[src/rtl/booth_mul_ctrl.sv]
// Sequential radix-4 Booth multiply controller.
// Latches two signed operands on start, retires one multiplier bit-pair per clock
// and presents the full-width signed product on hi/lo with a busy/done handshake.
module booth_mul_ctrl #(
    parameter int WIDTH = 32
) (
    input  logic             clock,
    input  logic             clear,
    input  logic             start,
    input  logic [WIDTH-1:0] multiplicand,
    input  logic [WIDTH-1:0] multiplier,
    output logic             busy,
    output logic             done,
    output logic [WIDTH-1:0] hi,
    output logic [WIDTH-1:0] lo
);

    localparam int STEPS = WIDTH / 2;
    localparam int CW    = $clog2(STEPS) + 1;

    typedef enum logic [1:0] {
        st_idle,
        st_run,
        st_done
    } state_t;

    state_t             state_q;
    // Accumulator and multiplicand copy carry 2 guard bits so -2M is always exact.
    logic [WIDTH+1:0]   a_q;
    logic [WIDTH+1:0]   mr_q;
    logic [WIDTH-1:0]   qr_q;
    logic               q1_q;
    logic [CW-1:0]      count_q;

    logic [2:0]         group;
    logic [WIDTH+1:0]   mr_x2;
    logic [WIDTH+1:0]   addend;
    logic [WIDTH+1:0]   sum;
    logic [WIDTH+1:0]   a_next;
    logic [WIDTH-1:0]   qr_next;
    logic               q1_next;
    logic               last_step;

    // Booth recode of the current bit-pair, add, then arithmetic shift right by 2.
    always_comb begin
        group  = {qr_q[1:0], q1_q};
        mr_x2  = {mr_q[WIDTH:0], 1'b0};
        addend = '0;
        case (group)
            3'b001, 3'b010: addend = mr_q;
            3'b011:         addend = mr_x2;
            3'b100:         addend = '0 - mr_x2;
            3'b101, 3'b110: addend = '0 - mr_q;
            default:        addend = '0;
        endcase
        sum       = a_q + addend;
        a_next    = {{2{sum[WIDTH+1]}}, sum[WIDTH+1:2]};
        qr_next   = {sum[1:0], qr_q[WIDTH-1:2]};
        q1_next   = qr_q[1];
        last_step = (count_q == CW'(STEPS - 1));
    end

    // Control FSM and datapath registers; clear dominates every other input.
    always_ff @(posedge clock) begin
        if (clear) begin
            state_q <= st_idle;
            a_q     <= '0;
            mr_q    <= '0;
            qr_q    <= '0;
            q1_q    <= 1'b0;
            count_q <= '0;
            busy    <= 1'b0;
            done    <= 1'b0;
            hi      <= '0;
            lo      <= '0;
        end else begin
            case (state_q)
                st_idle: begin
                    if (start) begin
                        state_q <= st_run;
                        a_q     <= '0;
                        qr_q    <= multiplier;
                        q1_q    <= 1'b0;
                        mr_q    <= {{2{multiplicand[WIDTH-1]}}, multiplicand};
                        count_q <= '0;
                        busy    <= 1'b1;
                    end
                end
                st_run: begin
                    a_q     <= a_next;
                    qr_q    <= qr_next;
                    q1_q    <= q1_next;
                    count_q <= count_q + 1'b1;
                    if (last_step) begin
                        state_q <= st_done;
                        done    <= 1'b1;
                        hi      <= a_next[WIDTH-1:0];
                        lo      <= qr_next;
                    end
                end
                st_done: begin
                    state_q <= st_idle;
                    done    <= 1'b0;
                    busy    <= 1'b0;
                end
                default: begin
                    state_q <= st_idle;
                    done    <= 1'b0;
                    busy    <= 1'b0;
                end
            endcase
        end
    end

endmodule

[config.mk]
export PLATFORM = ihp-sg13g2
export DESIGN_NAME = booth_mul_ctrl
export DESIGN_NICKNAME = d
export VERILOG_FILES = /design/src/rtl/booth_mul_ctrl.sv
export SDC_FILE = /design/constraint.sdc
export NUM_CORES = 1
export LEC_CHECK = 0
export ABC_CLOCK_PERIOD_IN_PS = 4300
export BUFFER_PORTS_ARGS = -buffer_cell sg13g2_buf_2
export CAP_MARGIN = 30
export CORE_MARGIN = 24
export CORE_UTILIZATION = 55
export CTS_BUF_LIST = sg13g2_buf_4 sg13g2_buf_8 sg13g2_buf_16
export DETAILED_ROUTE_END_ITERATION = 8
export GPL_ROUTABILITY_DRIVEN = 0
export PLACE_DENSITY = 0.73
export SYNTH_ARGS = -nofsm -noshare
export SYNTH_HDL_FRONTEND = slang
export SYNTH_SLANG_ARGS = --single-unit
[constraint.sdc]
create_clock -name clock -period 4.3 [get_ports clock]
set_input_delay 0.645 -clock clock [delete_from_list [all_inputs] [get_ports clock]]
set_output_delay 0.645 -clock clock [all_outputs]
set_load 0.1 [all_outputs]
==> impl_metrics.py, run 1 <==
metrics = {
    "cells_and_area": {
        "n_antenna_cell": 0,
        "area_delta_synth_final_pct": 18.2,
        "finish.utilization_pct": 66.6,
        "drive_gt1_share_pct": 9.68,
        "fin_nets": 2002,
    },
    "global_routing": {
        "grt_max_degree": 17,
        "grt_pass1_vias": 11800,
        "grt_pass1_wl_mm": 76.0,
        "track_usage_pct": 10.3,
        "antenna_found_initial": 0,
        "overflow": 0,
    },
    "detailed_routing": {
        "vias_per_cell": 6.08,
        "ant_nets": 0,
        "vias": 11800,
        "drtIter0Drc": 702,
        "firstDrtPassIters": 5,
        "routed_wl_mm": 47.5,
        "wl_per_cell_microns": 24.5,
        "drc": 0,
    },
    "timing": {
        "setup_violations": 0,
        "fmax_mhz": 264,
        "rsz0062_at_grt": "no",
        "finalHoldViolCount": 0,
        "fin_setup_tns_ns": 0,
        "period_minus_slack_ns": 3.78,
        "fin_crit_sh_pct": 88.0,
        "relSlewSlack_pct": 85.0,
        "slew_viol_final": 0,
        "finClkSkew_ns": 0.0197,
        "drv_fanout": 1,
        "tightest_slew_ns": 0.375,
    },
    "worst_hold_path": {
        "worstHoldEndpoint": "hi[16]",
        "hold_path_startpoint": "hi[16]",
        "hp-class": "register to register",
        "hold_depth": 2,
    },
    "clock_network": {
        "clk_pin_slew_ns": 0.03,
        "cts_buffers": 49,
        "clk_latency_ns": 0.38,
        "cts_htree_levels": 5,
        "clk_path_buf_depth": 3,
        "postCtsHoldBufs": 0,
        "clock-root-buffer": "buf_8",
        "cts_resized": 0,
        "cts_tree": "done",
        "cts_setup_buffers": 0,
        "cts.sinks": 170,
    },
    "pwr": {
        "power_frac_seq_pct": 50.2,
        "swShare_pct": 21.3,
        "power.density_nw_per_um2": 178,
        "finalPower_uw": 4510,
        "p_switching_uw": 959,
        "p_leak_uw": 0.910,
        "internal_power_uw": 3550,
        "clkPwrFrac_pct": 36.8,
        "irDropWorstVdd_mv": 8.65,
        "p_comb_share_pct": 13.0,
    },
    "setup_path": {
        "endpoint_kind": "register",
        "crit_top_cell": "o21ai_1",
        "worstSetupStartpoint": "mr_q[0]",
        "cpPeakStageDelay_ns": 0.38,
        "crit_buf_inv": 0,
        "worstPathRequired_ns": 4.53,
        "path_cells": "or4_1 -> nor4_2 -> nand4_1 -> nor4_2 -> nand3b_1 -> o21ai_1 -> xnor2_1 -> a22oi_1 -> a22oi_1 -> o21ai_1 -> nor2_1 -> o21ai_1 -> o21ai_1 -> o21ai_1 -> mux2_1 -> mux2_1 -> o21ai_1",
        "worstReg2RegEnd": "a_q[30]",
        "crit_family": "simple AND/OR/NAND/NOR gates",
        "crit_slowest_cell": "nand4_1",
        "worstSetupPathType": "register to register",
        "start_kind": "register",
        "rr_worst_depth": 17,
        "r2r-start": "mr_q[0]",
        "rrSetupSlack_ns": 0.52,
        "cp_max_fo": 8,
        "cp_data_arrival_time_ns": 4.02,
    },
    "run": {
        "cap_violations": 0,
    },
    "synthesis": {
        "synth_top_area_cell": "dfrbpq_1",
        "synthMostInstantiatedCell": "nand2_1",
        "synth_cells": 1583,
        "syn_area_sq_um": 21400,
        "synth_top_area_share_pct": 38.9,
        "synthTopCellsByCount": "nand2_1, a21oi_1, dfrbpq_1, nor2_1, buf_1",
        "yosys_most_used_dff": "dfrbpq_1",
        "ys.warnings.count": 1,
        "ys_top_cells_by_area": "dfrbpq_1, a21oi_1, nand2_1, o21ai_1, nor2_1",
        "seq_area_frac_synth_pct": 38.9,
        "syn_avg_cell_area_sq_um": 13.5,
        "ys_ff_latch": 170,
        "ys_types": 33,
    },
    "place": {
        "io_buffer_count": 132,
        "dp.final_hpwl_mm": 37.4,
    },
    "floorplanning": {
        "initial_utilization_pct": 56.3,
        "row_count": 51,
        "fp.coreArea_sq_um": 38000,
        "io_pins": 133,
        "fp.dieW_microns": 245,
        "die_y_microns": 245,
        "taps": 0,
        "die_area_sq_um": 60200,
    },
    "outcome": {
        "violations": "max-fanout violations",
        "status": "complete, but fails checks",
    },
}
[final cells by class]
cell class / instances / area, sq um
clock buffers: 49 / 1500
tie cells: 170 / 1230
repair buffers: 293 / 2370
inverters: 34 / 185
fillers: 2002 / 12700
multi-input cells: 1217 / 11600
clock inverters: 10 / 54.4
flip-flops and latches: 170 / 8330
[worst min-delay path, delay by kind of cell, from the launching register on]
family | cells | cell delay [ns]
AO/OA/AOI/OAI | 1 | 0.05
AND/OR/NAND/NOR | 1 | 0.03
flip-flops | 1 | 0.17
[layer usage]
layer | track usage [%] | routed length [microns] | up-vias
Metal1 | - | - | 6104
Metal2 | 25.9 | 24900 | 5338
Metal3 | 16.1 | 20600 | 363
Metal4 | 0.242 | 2010 | 2
Metal5 | 0 | 30 | -
[how the worst max path moves through the flow]
stage          cells past startpoint       to  slack (ns)
2_1_floorplan                     22  a_q[30]        1.27
3_3_place_gp                      17  a_q[30]        0.80
3_5_place_dp                      18  a_q[30]        0.69
4_1_cts                           17  a_q[30]        0.62
5_1_grt                           17  a_q[30]        0.24
6_report                          17  a_q[30]        0.52
[kinds of logic (layout without fill, tap and decap cells)]
family	after synthesis	after routing	share of synthesized area (%)
AO/OA/AOI/OAI	427	427	20.1
other	1	170	0.0339
buffers and inverters	195	386	6.71
XOR/XNOR	77	77	5.22
flip-flops	170	170	38.9
AND/OR/NAND/NOR	696	696	27.6
multiplexers	17	17	1.44
[power groups by stage]
stage	clock network, uW	registers, uW	logic, uW
6_report	1660	2260	586
5_1_grt	1760	2270	650
4_1_cts	1670	2260	577
3_5_place_dp	0	2280	572
3_3_place_gp	0	2280	562
2_1_floorplan	0	2260	450
[sequential cells by signal (all words and copies together) (netlist names)]
name / count
q1_q: 1
mr_q: 32
lo: 32
done: 1
count_q: 5
state_q: 2
hi: 32
a_q: 32
qr_q: 32
busy: 1
[metrics by stage]
step           setup WS (ns)  hold slack (ns)  area [sq um]  cells
3_5_place_dp           0.685            0.291         23800   1884
4_1_cts                0.617            0.299         25300   1943
6_report               0.516            0.297         25300   1943
5_1_grt                0.244            0.311         25300   1943
2_1_floorplan           1.27            0.282         22600   1752
3_3_place_gp           0.803            0.287         23800   1884
[cells in the final DEF, fill, tap and decap left out]
| cell | Yosys | final |
|---|---|---|
| nand4_1 | 18 | 18 |
| mux2_1 | 17 | 17 |
| o21ai_1 | 125 | 125 |
| buf_8 | 0 | 33 |
| nor4_1 | 13 | 13 |
| xnor2_1 | 53 | 53 |
| or3_1 | 8 | 8 |
| nor2b_1 | 18 | 18 |
| a21oi_1 | 176 | 176 |
| a21o_1 | 18 | 18 |
| or4_1 | 11 | 11 |
| buf_1 | 133 | 161 |
| and4_1 | 3 | 3 |
| or2_1 | 14 | 14 |
| nand2_2 | 1 | 1 |
| nand2b_1 | 90 | 90 |
| dfrbpq_1 | 170 | 170 |
| tiehi | 1 | 170 |
| a22oi_1 | 60 | 60 |
| nor2_1 | 155 | 155 |
| a21oi_2 | 1 | 1 |
| inv_1 | 34 | 44 |
| and2_1 | 38 | 38 |
| nor3_1 | 63 | 63 |
| a21o_2 | 1 | 1 |
| and3_1 | 10 | 10 |
| nand2_1 | 218 | 218 |
| a221oi_1 | 46 | 46 |
| nand3b_1 | 5 | 5 |
| xor2_1 | 24 | 24 |
| nor4_2 | 4 | 4 |
| nand3_1 | 27 | 27 |
| buf_16 | 0 | 16 |
| buf_2 | 22 | 132 |
Power figures use the tool's default switching activity.
==> inputs of run 2 (changes only) <==
Settings changed: ABC_CLOCK_PERIOD_IN_PS 4300 to 4700.
Clock period 4.3 ns to 4.7 ns, I/O delays scaled along.
==> impl_metrics.py, run 2 (synthesis results as in run 1) <==
metrics = {
    "outcome": {
        "status": "complete, but fails checks",
        "violations": "max-fanout violations",
    },
    "setup_path": {
        "worstSetupPathType": "register to register",
        "endpoint_kind": "register",
        "rr_worst_depth": 17,
        "start_kind": "register",
        "r2r-start": "mr_q[0]",
        "rrSetupSlack_ns": 0.86,
        "worstPathRequired_ns": 4.94,
        "cp_max_fo": 8,
        "worstReg2RegEnd": "a_q[30]",
        "cp_data_arrival_time_ns": 4.08,
    },
    "detailed_routing": {
        "firstDrtPassIters": 5,
        "wl_per_cell_microns": 24.7,
        "ant_nets": 0,
        "routed_wl_mm": 48.0,
        "dr_wl_metal4_mm": 2.08,
        "drtIter0Drc": 766,
        "metal2Wirelength_mm": 25.0,
        "wl_metal3_mm": 20.9,
        "vias_per_cell": 6.15,
        "vias": 11900,
        "drc": 0,
    },
    "timing": {
        "setup_violations": 0,
        "fin_setup_tns_ns": 0,
        "finalHoldViolCount": 0,
        "period_minus_slack_ns": 3.84,
        "slew_viol_final": 0,
        "rsz0062_at_grt": "no",
        "whs_ns": 0.294,
        "tightest_slew_ns": 0.419,
        "fmax_mhz": 260,
        "fin_crit_sh_pct": 81.8,
        "relSlewSlack_pct": 83.3,
        "finClkSkew_ns": 0.0125,
        "drv_fanout": 1,
    },
    "pwr": {
        "finalPower_uw": 4130,
        "power.density_nw_per_um2": 163,
        "p_leak_uw": 0.911,
        "irDropWorstVdd_mv": 7.66,
    },
    "cells_and_area": {
        "layout_commonest_cell": "nand2_1",
        "final-instance-count-excl-fill": 1940,
        "fin_nets": 1999,
        "n_antenna_cell": 0,
        "area_delta_synth_final_pct": 18.1,
        "finish.utilization_pct": 66.5,
        "fillers": 2031,
        "final_cell_mix": "nand2_1, a21oi_1, dfrbpq_1, tiehi, buf_1",
        "drive_gt1_share_pct": 9.69,
    },
    "global_routing": {
        "grt_pass1_vias": 11800,
        "antenna_found_initial": 0,
        "grt_pass1_wl_mm": 76.7,
        "overflow": 0,
        "grt_max_degree": 17,
        "track_usage_pct": 10.4,
    },
    "floorplanning": {
        "row_count": 51,
        "fp.coreArea_sq_um": 38000,
        "die_area_sq_um": 60200,
        "io_pins": 133,
        "taps": 0,
        "fp.dieW_microns": 245,
        "die_y_microns": 245,
        "initial_utilization_pct": 56.3,
    },
    "clock_network": {
        "cts_setup_buffers": 0,
        "clk_path_buf_depth": 3,
        "postCtsHoldBufs": 0,
        "cts_buffers": 49,
        "cts_resized": 0,
        "cts_tree": "done",
        "cts_htree_levels": 5,
        "clk_latency_ns": 0.37,
        "cts.sinks": 170,
        "clock-root-buffer": "buf_8",
        "clk_pin_slew_ns": 0.03,
    },
    "worst_hold_path": {
        "hp-class": "register to register",
        "worstHoldEndpoint": "lo[27]",
        "hold_path_startpoint": "lo[27]",
        "hold_depth": 2,
    },
    "run": {
        "cap_violations": 0,
    },
    "place": {
        "dp_cells": 1881,
        "dp.final_hpwl_mm": 37.4,
        "io_buffer_count": 132,
    },
}
run 2: cell types whose count changed in the layout (fill, tap and decap cells not counted), sizes merged:
cell / previous run / this run
buf: 342 / 339
run 2: worst max-delay path by stage:
stage,startpoint,end,slack [ns]
global placement,mr_q[0],a_q[30],1.15
global route,mr_q[0],hi[29],0.57
CTS,mr_q[0],a_q[30],0.96
floorplan,mr_q[0],a_q[30],1.67
finish,mr_q[0],a_q[30],0.86
detailed placement,mr_q[0],a_q[30],1.00
run 2: power by group:
group,switching [uW],internal (uW)
Clock,506,1020
Sequential,41.3,2030
Combinational,337,200
run 2: per-stage QoR:
stage / instance area, sq um / worst slack [ns]
5_1_grt: 25300 / 0.574
3_3_place_gp: 23700 / 1.15
6_report: 25300 / 0.856
3_5_place_dp: 23700 / 1.00
4_1_cts: 25300 / 0.961
2_1_floorplan: 22600 / 1.67
run 2: per-layer routing:
metal   track usage, %  part of all wire (%)
Metal2            26.4                    52
Metal3            16.2                    43
Metal4          0.0355                   4.3
Metal5               0                0.0021
run 2: layout make-up:
cell class | instances | area, sq um | share of cell area, %
multi-input combinational | 1217 | 11600 | 46.0
clock buffer | 49 | 1500 | 5.95
clock inverter | 10 | 54.4 | 0.215
tie | 170 | 1230 | 4.88
inverter | 34 | 185 | 0.732
sequential | 170 | 8330 | 32.9
timing repair buffer | 290 | 2340 | 9.27
run 2: worst max-delay path, cell delays in order (launching register included):
cell,delay (ns)
dfrbpq_1,0.25
or4_1,0.31
nor4_2,0.35
nand4_1,0.38
nor4_2,0.36
nand3b_1,0.35
o21ai_1,0.23
xnor2_1,0.14
a22oi_1,0.10
a22oi_1,0.28
o21ai_1,0.12
nor2_1,0.08
o21ai_1,0.07
o21ai_1,0.12
o21ai_1,0.17
mux2_1,0.21
mux2_1,0.17
o21ai_1,0.03
==> inputs of run 3 (changes only) <==
Settings changed: ABC_CLOCK_PERIOD_IN_PS 4700 to 3300, PLACE_DENSITY 0.73 to 0.76.
Clock period 4.7 ns to 3.3 ns, I/O delays scaled along.
==> impl_metrics.py, run 3 (synthesis results as in run 1) <==
metrics = {
    "outcome": {
        "status": "complete, but fails checks",
        "violations": "max-fanout violations",
    },
    "timing": {
        "slew_viol_final": 0,
        "fmax_mhz": 311,
        "fin_crit_sh_pct": 97.5,
        "setup_violations": 0,
        "finalHoldViolCount": 0,
        "finClkSkew_ns": 0.0126,
        "fin_setup_tns_ns": 0,
        "drv_fanout": 1,
        "relSlewSlack_pct": 83.4,
        "period_minus_slack_ns": 3.22,
        "rsz0062_at_grt": "yes",
        "whs_ns": 0.294,
        "tightest_slew_ns": 0.415,
    },
    "pwr": {
        "p_switching_uw": 1290,
        "power.density_nw_per_um2": 227,
        "power_frac_seq_pct": 49.4,
        "clkPwrFrac_pct": 36.4,
        "internal_power_uw": 4670,
        "swShare_pct": 21.6,
        "p_comb_share_pct": 14.2,
        "irDropWorstVdd_mv": 6.60,
        "p_leak_uw": 0.865,
    },
    "setup_path": {
        "path_cells": "or4_1 -> or4_1 -> buf_8 -> buf_8 -> mux2_1 -> a221oi_1 -> a21oi_2 -> buf_1 -> xnor2_1 -> nor3_2 -> o21ai_1 -> a21oi_2 -> nand4_1 -> a22oi_1 -> nor3_2 -> o21ai_1 -> o21ai_1 -> buf_2 -> xnor2_1 -> o21ai_1 -> and2_1",
        "worstSetupStartpoint": "mr_q[0]",
        "crit_buf_inv": 4,
        "start_kind": "register",
        "endpoint_kind": "register",
        "r2r-start": "mr_q[0]",
        "crit_top_cell": "o21ai_1",
        "rrSetupSlack_ns": 0.08,
        "cpPeakStageDelay_ns": 0.27,
        "rr_worst_depth": 21,
        "crit_path_end": "a_q[29]",
        "crit_slowest_cell": "or4_1",
        "cp.depth": 21,
        "cp_max_fo": 7,
        "worstSetupPathType": "register to register",
        "worstReg2RegEnd": "a_q[29]",
        "crit_family": "compound AO/OA/AOI/OAI gates",
        "worstPathRequired_ns": 3.55,
        "cp_data_arrival_time_ns": 3.47,
    },
    "cells_and_area": {
        "drive_gt1_share_pct": 12.3,
        "fin_nets": 2088,
        "ff_latch_area_sq_um": 8330,
        "area_delta_synth_final_pct": 22.6,
        "multi_input_area_sq_um": 11800,
        "fillers": 1953,
        "layout_commonest_cell": "buf_1",
        "n_antenna_cell": 0,
        "finish.utilization_pct": 69.0,
        "final_cell_mix": "buf_1, nand2_1, tiehi",
    },
    "floorplanning": {
        "fp.dieW_microns": 245,
        "initial_utilization_pct": 56.3,
        "die_area_sq_um": 60200,
        "fp.coreArea_sq_um": 38000,
        "row_count": 51,
        "taps": 0,
        "die_y_microns": 245,
        "io_pins": 133,
    },
    "detailed_routing": {
        "firstDrtPassIters": 5,
        "ant_nets": 0,
        "drc": 0,
        "vias_per_cell": 6.09,
        "drtIter0Drc": 787,
        "routed_wl_mm": 49.6,
        "wl_per_cell_microns": 24.4,
        "vias": 12400,
    },
    "clock_network": {
        "clk_latency_ns": 0.38,
        "cts.sinks": 170,
        "clk_pin_slew_ns": 0.03,
        "clk_path_buf_depth": 3,
        "cts_htree_levels": 5,
        "cts_tree": "done",
        "cts_buffers": 49,
        "clock-root-buffer": "buf_8",
        "postCtsHoldBufs": 0,
    },
    "global_routing": {
        "grt_pass1_vias": 11800,
        "overflow": 0,
        "track_usage_pct": 10.3,
        "grt_max_degree": 17,
        "antenna_found_initial": 0,
        "grt_pass1_wl_mm": 76.2,
    },
    "place": {
        "io_buffer_count": 132,
        "dp.final_hpwl_mm": 37.6,
    },
    "run": {
        "cap_violations": 0,
    },
    "worst_hold_path": {
        "hp-class": "register to register",
    },
}
[run 3: cell types whose count changed in the layout (fill, tap and decap cells not counted), moves of 3 or more]
cell     delta
buf_1      +60
buf_2      +20
a21oi_1    -10
a21oi_2    +10
nor3_1      -7
nor3_2      +7
buf_4       +5
nor2_1      -5
nor2_2      +5
buf_8       +4
nor4_1      -3
nor4_2      +3
[run 3: worst register-to-register path, stage by stage (launching register included)]
cell and delay, ns:
dfrbpq_1 0.17, or4_1 0.26, or4_1 0.27, buf_8 0.12, buf_8 0.08, mux2_1 0.13, a221oi_1 0.23, a21oi_2 0.08
buf_1 0.09, xnor2_1 0.17, nor3_2 0.14, o21ai_1 0.09, a21oi_2 0.09, nand4_1 0.19, a22oi_1 0.22, nor3_2 0.07
o21ai_1 0.15, o21ai_1 0.13, buf_2 0.13, xnor2_1 0.11, o21ai_1 0.10, and2_1 0.11
[run 3: worst min path at each step]
stage,start,end,slack (ns),cells after the start
after detailed placement,hi[5],hi[5],0.29,2
after CTS,multiplicand[23],mr_q[23],0.27,3
final,hi[5],hi[5],0.29,2
after global routing,multiplicand[16],mr_q[16],0.28,3
after floorplan,qr_q[31],lo[29],0.28,2
after global placement,hi[5],hi[5],0.29,2
[run 3: layer usage]
metal / routed length, microns / track usage (%) / vias to the layer above
Metal1: - / - / 6285
Metal2: 26000 / 26.7 / 5556
Metal3: 20600 / 15.5 / 518
Metal4: 2980 / 0.284 / 3
Metal5: 23 / 0 / -
[run 3: per-stage QoR]
step	worst slack (ns)	instances	cell area (sq um)	total power [uW]
final	0.0830	2029	26200	5960
after global routing	-0.162	2029	26200	6170
after CTS	0.0165	1978	25600	5900
after detailed placement	-0.108	1914	24000	3730
after global placement	0.0541	1914	24000	3710
after floorplan	0.268	1752	22600	3530
[run 3: power groups by stage]
stage | logic [uW] | clock network, uW | registers [uW]
floorplan | 586 | 0 | 2940
global placement | 744 | 0 | 2970
detailed placement | 761 | 0 | 2970
CTS | 771 | 2190 | 2940
global route | 931 | 2290 | 2950
finish | 847 | 2170 | 2950
[run 3: what timing repair did]
item,4_1_cts,5_1_grt
hold endpoints to repair,0,0
pin swaps,4,58
setup endpoints to repair,6,21
gates resized for setup,0,55
setup buffers,5,52
[run 3: layout make-up]
class                      instances  share of cell area [%]
multi-input combinational       1217                    45.0
tie                              170                    4.70
sequential                       170                    31.7
timing repair buffer             379                    11.9
clock inverter                    10                   0.207
inverter                          34                   0.712
clock buffer                      49                    5.73
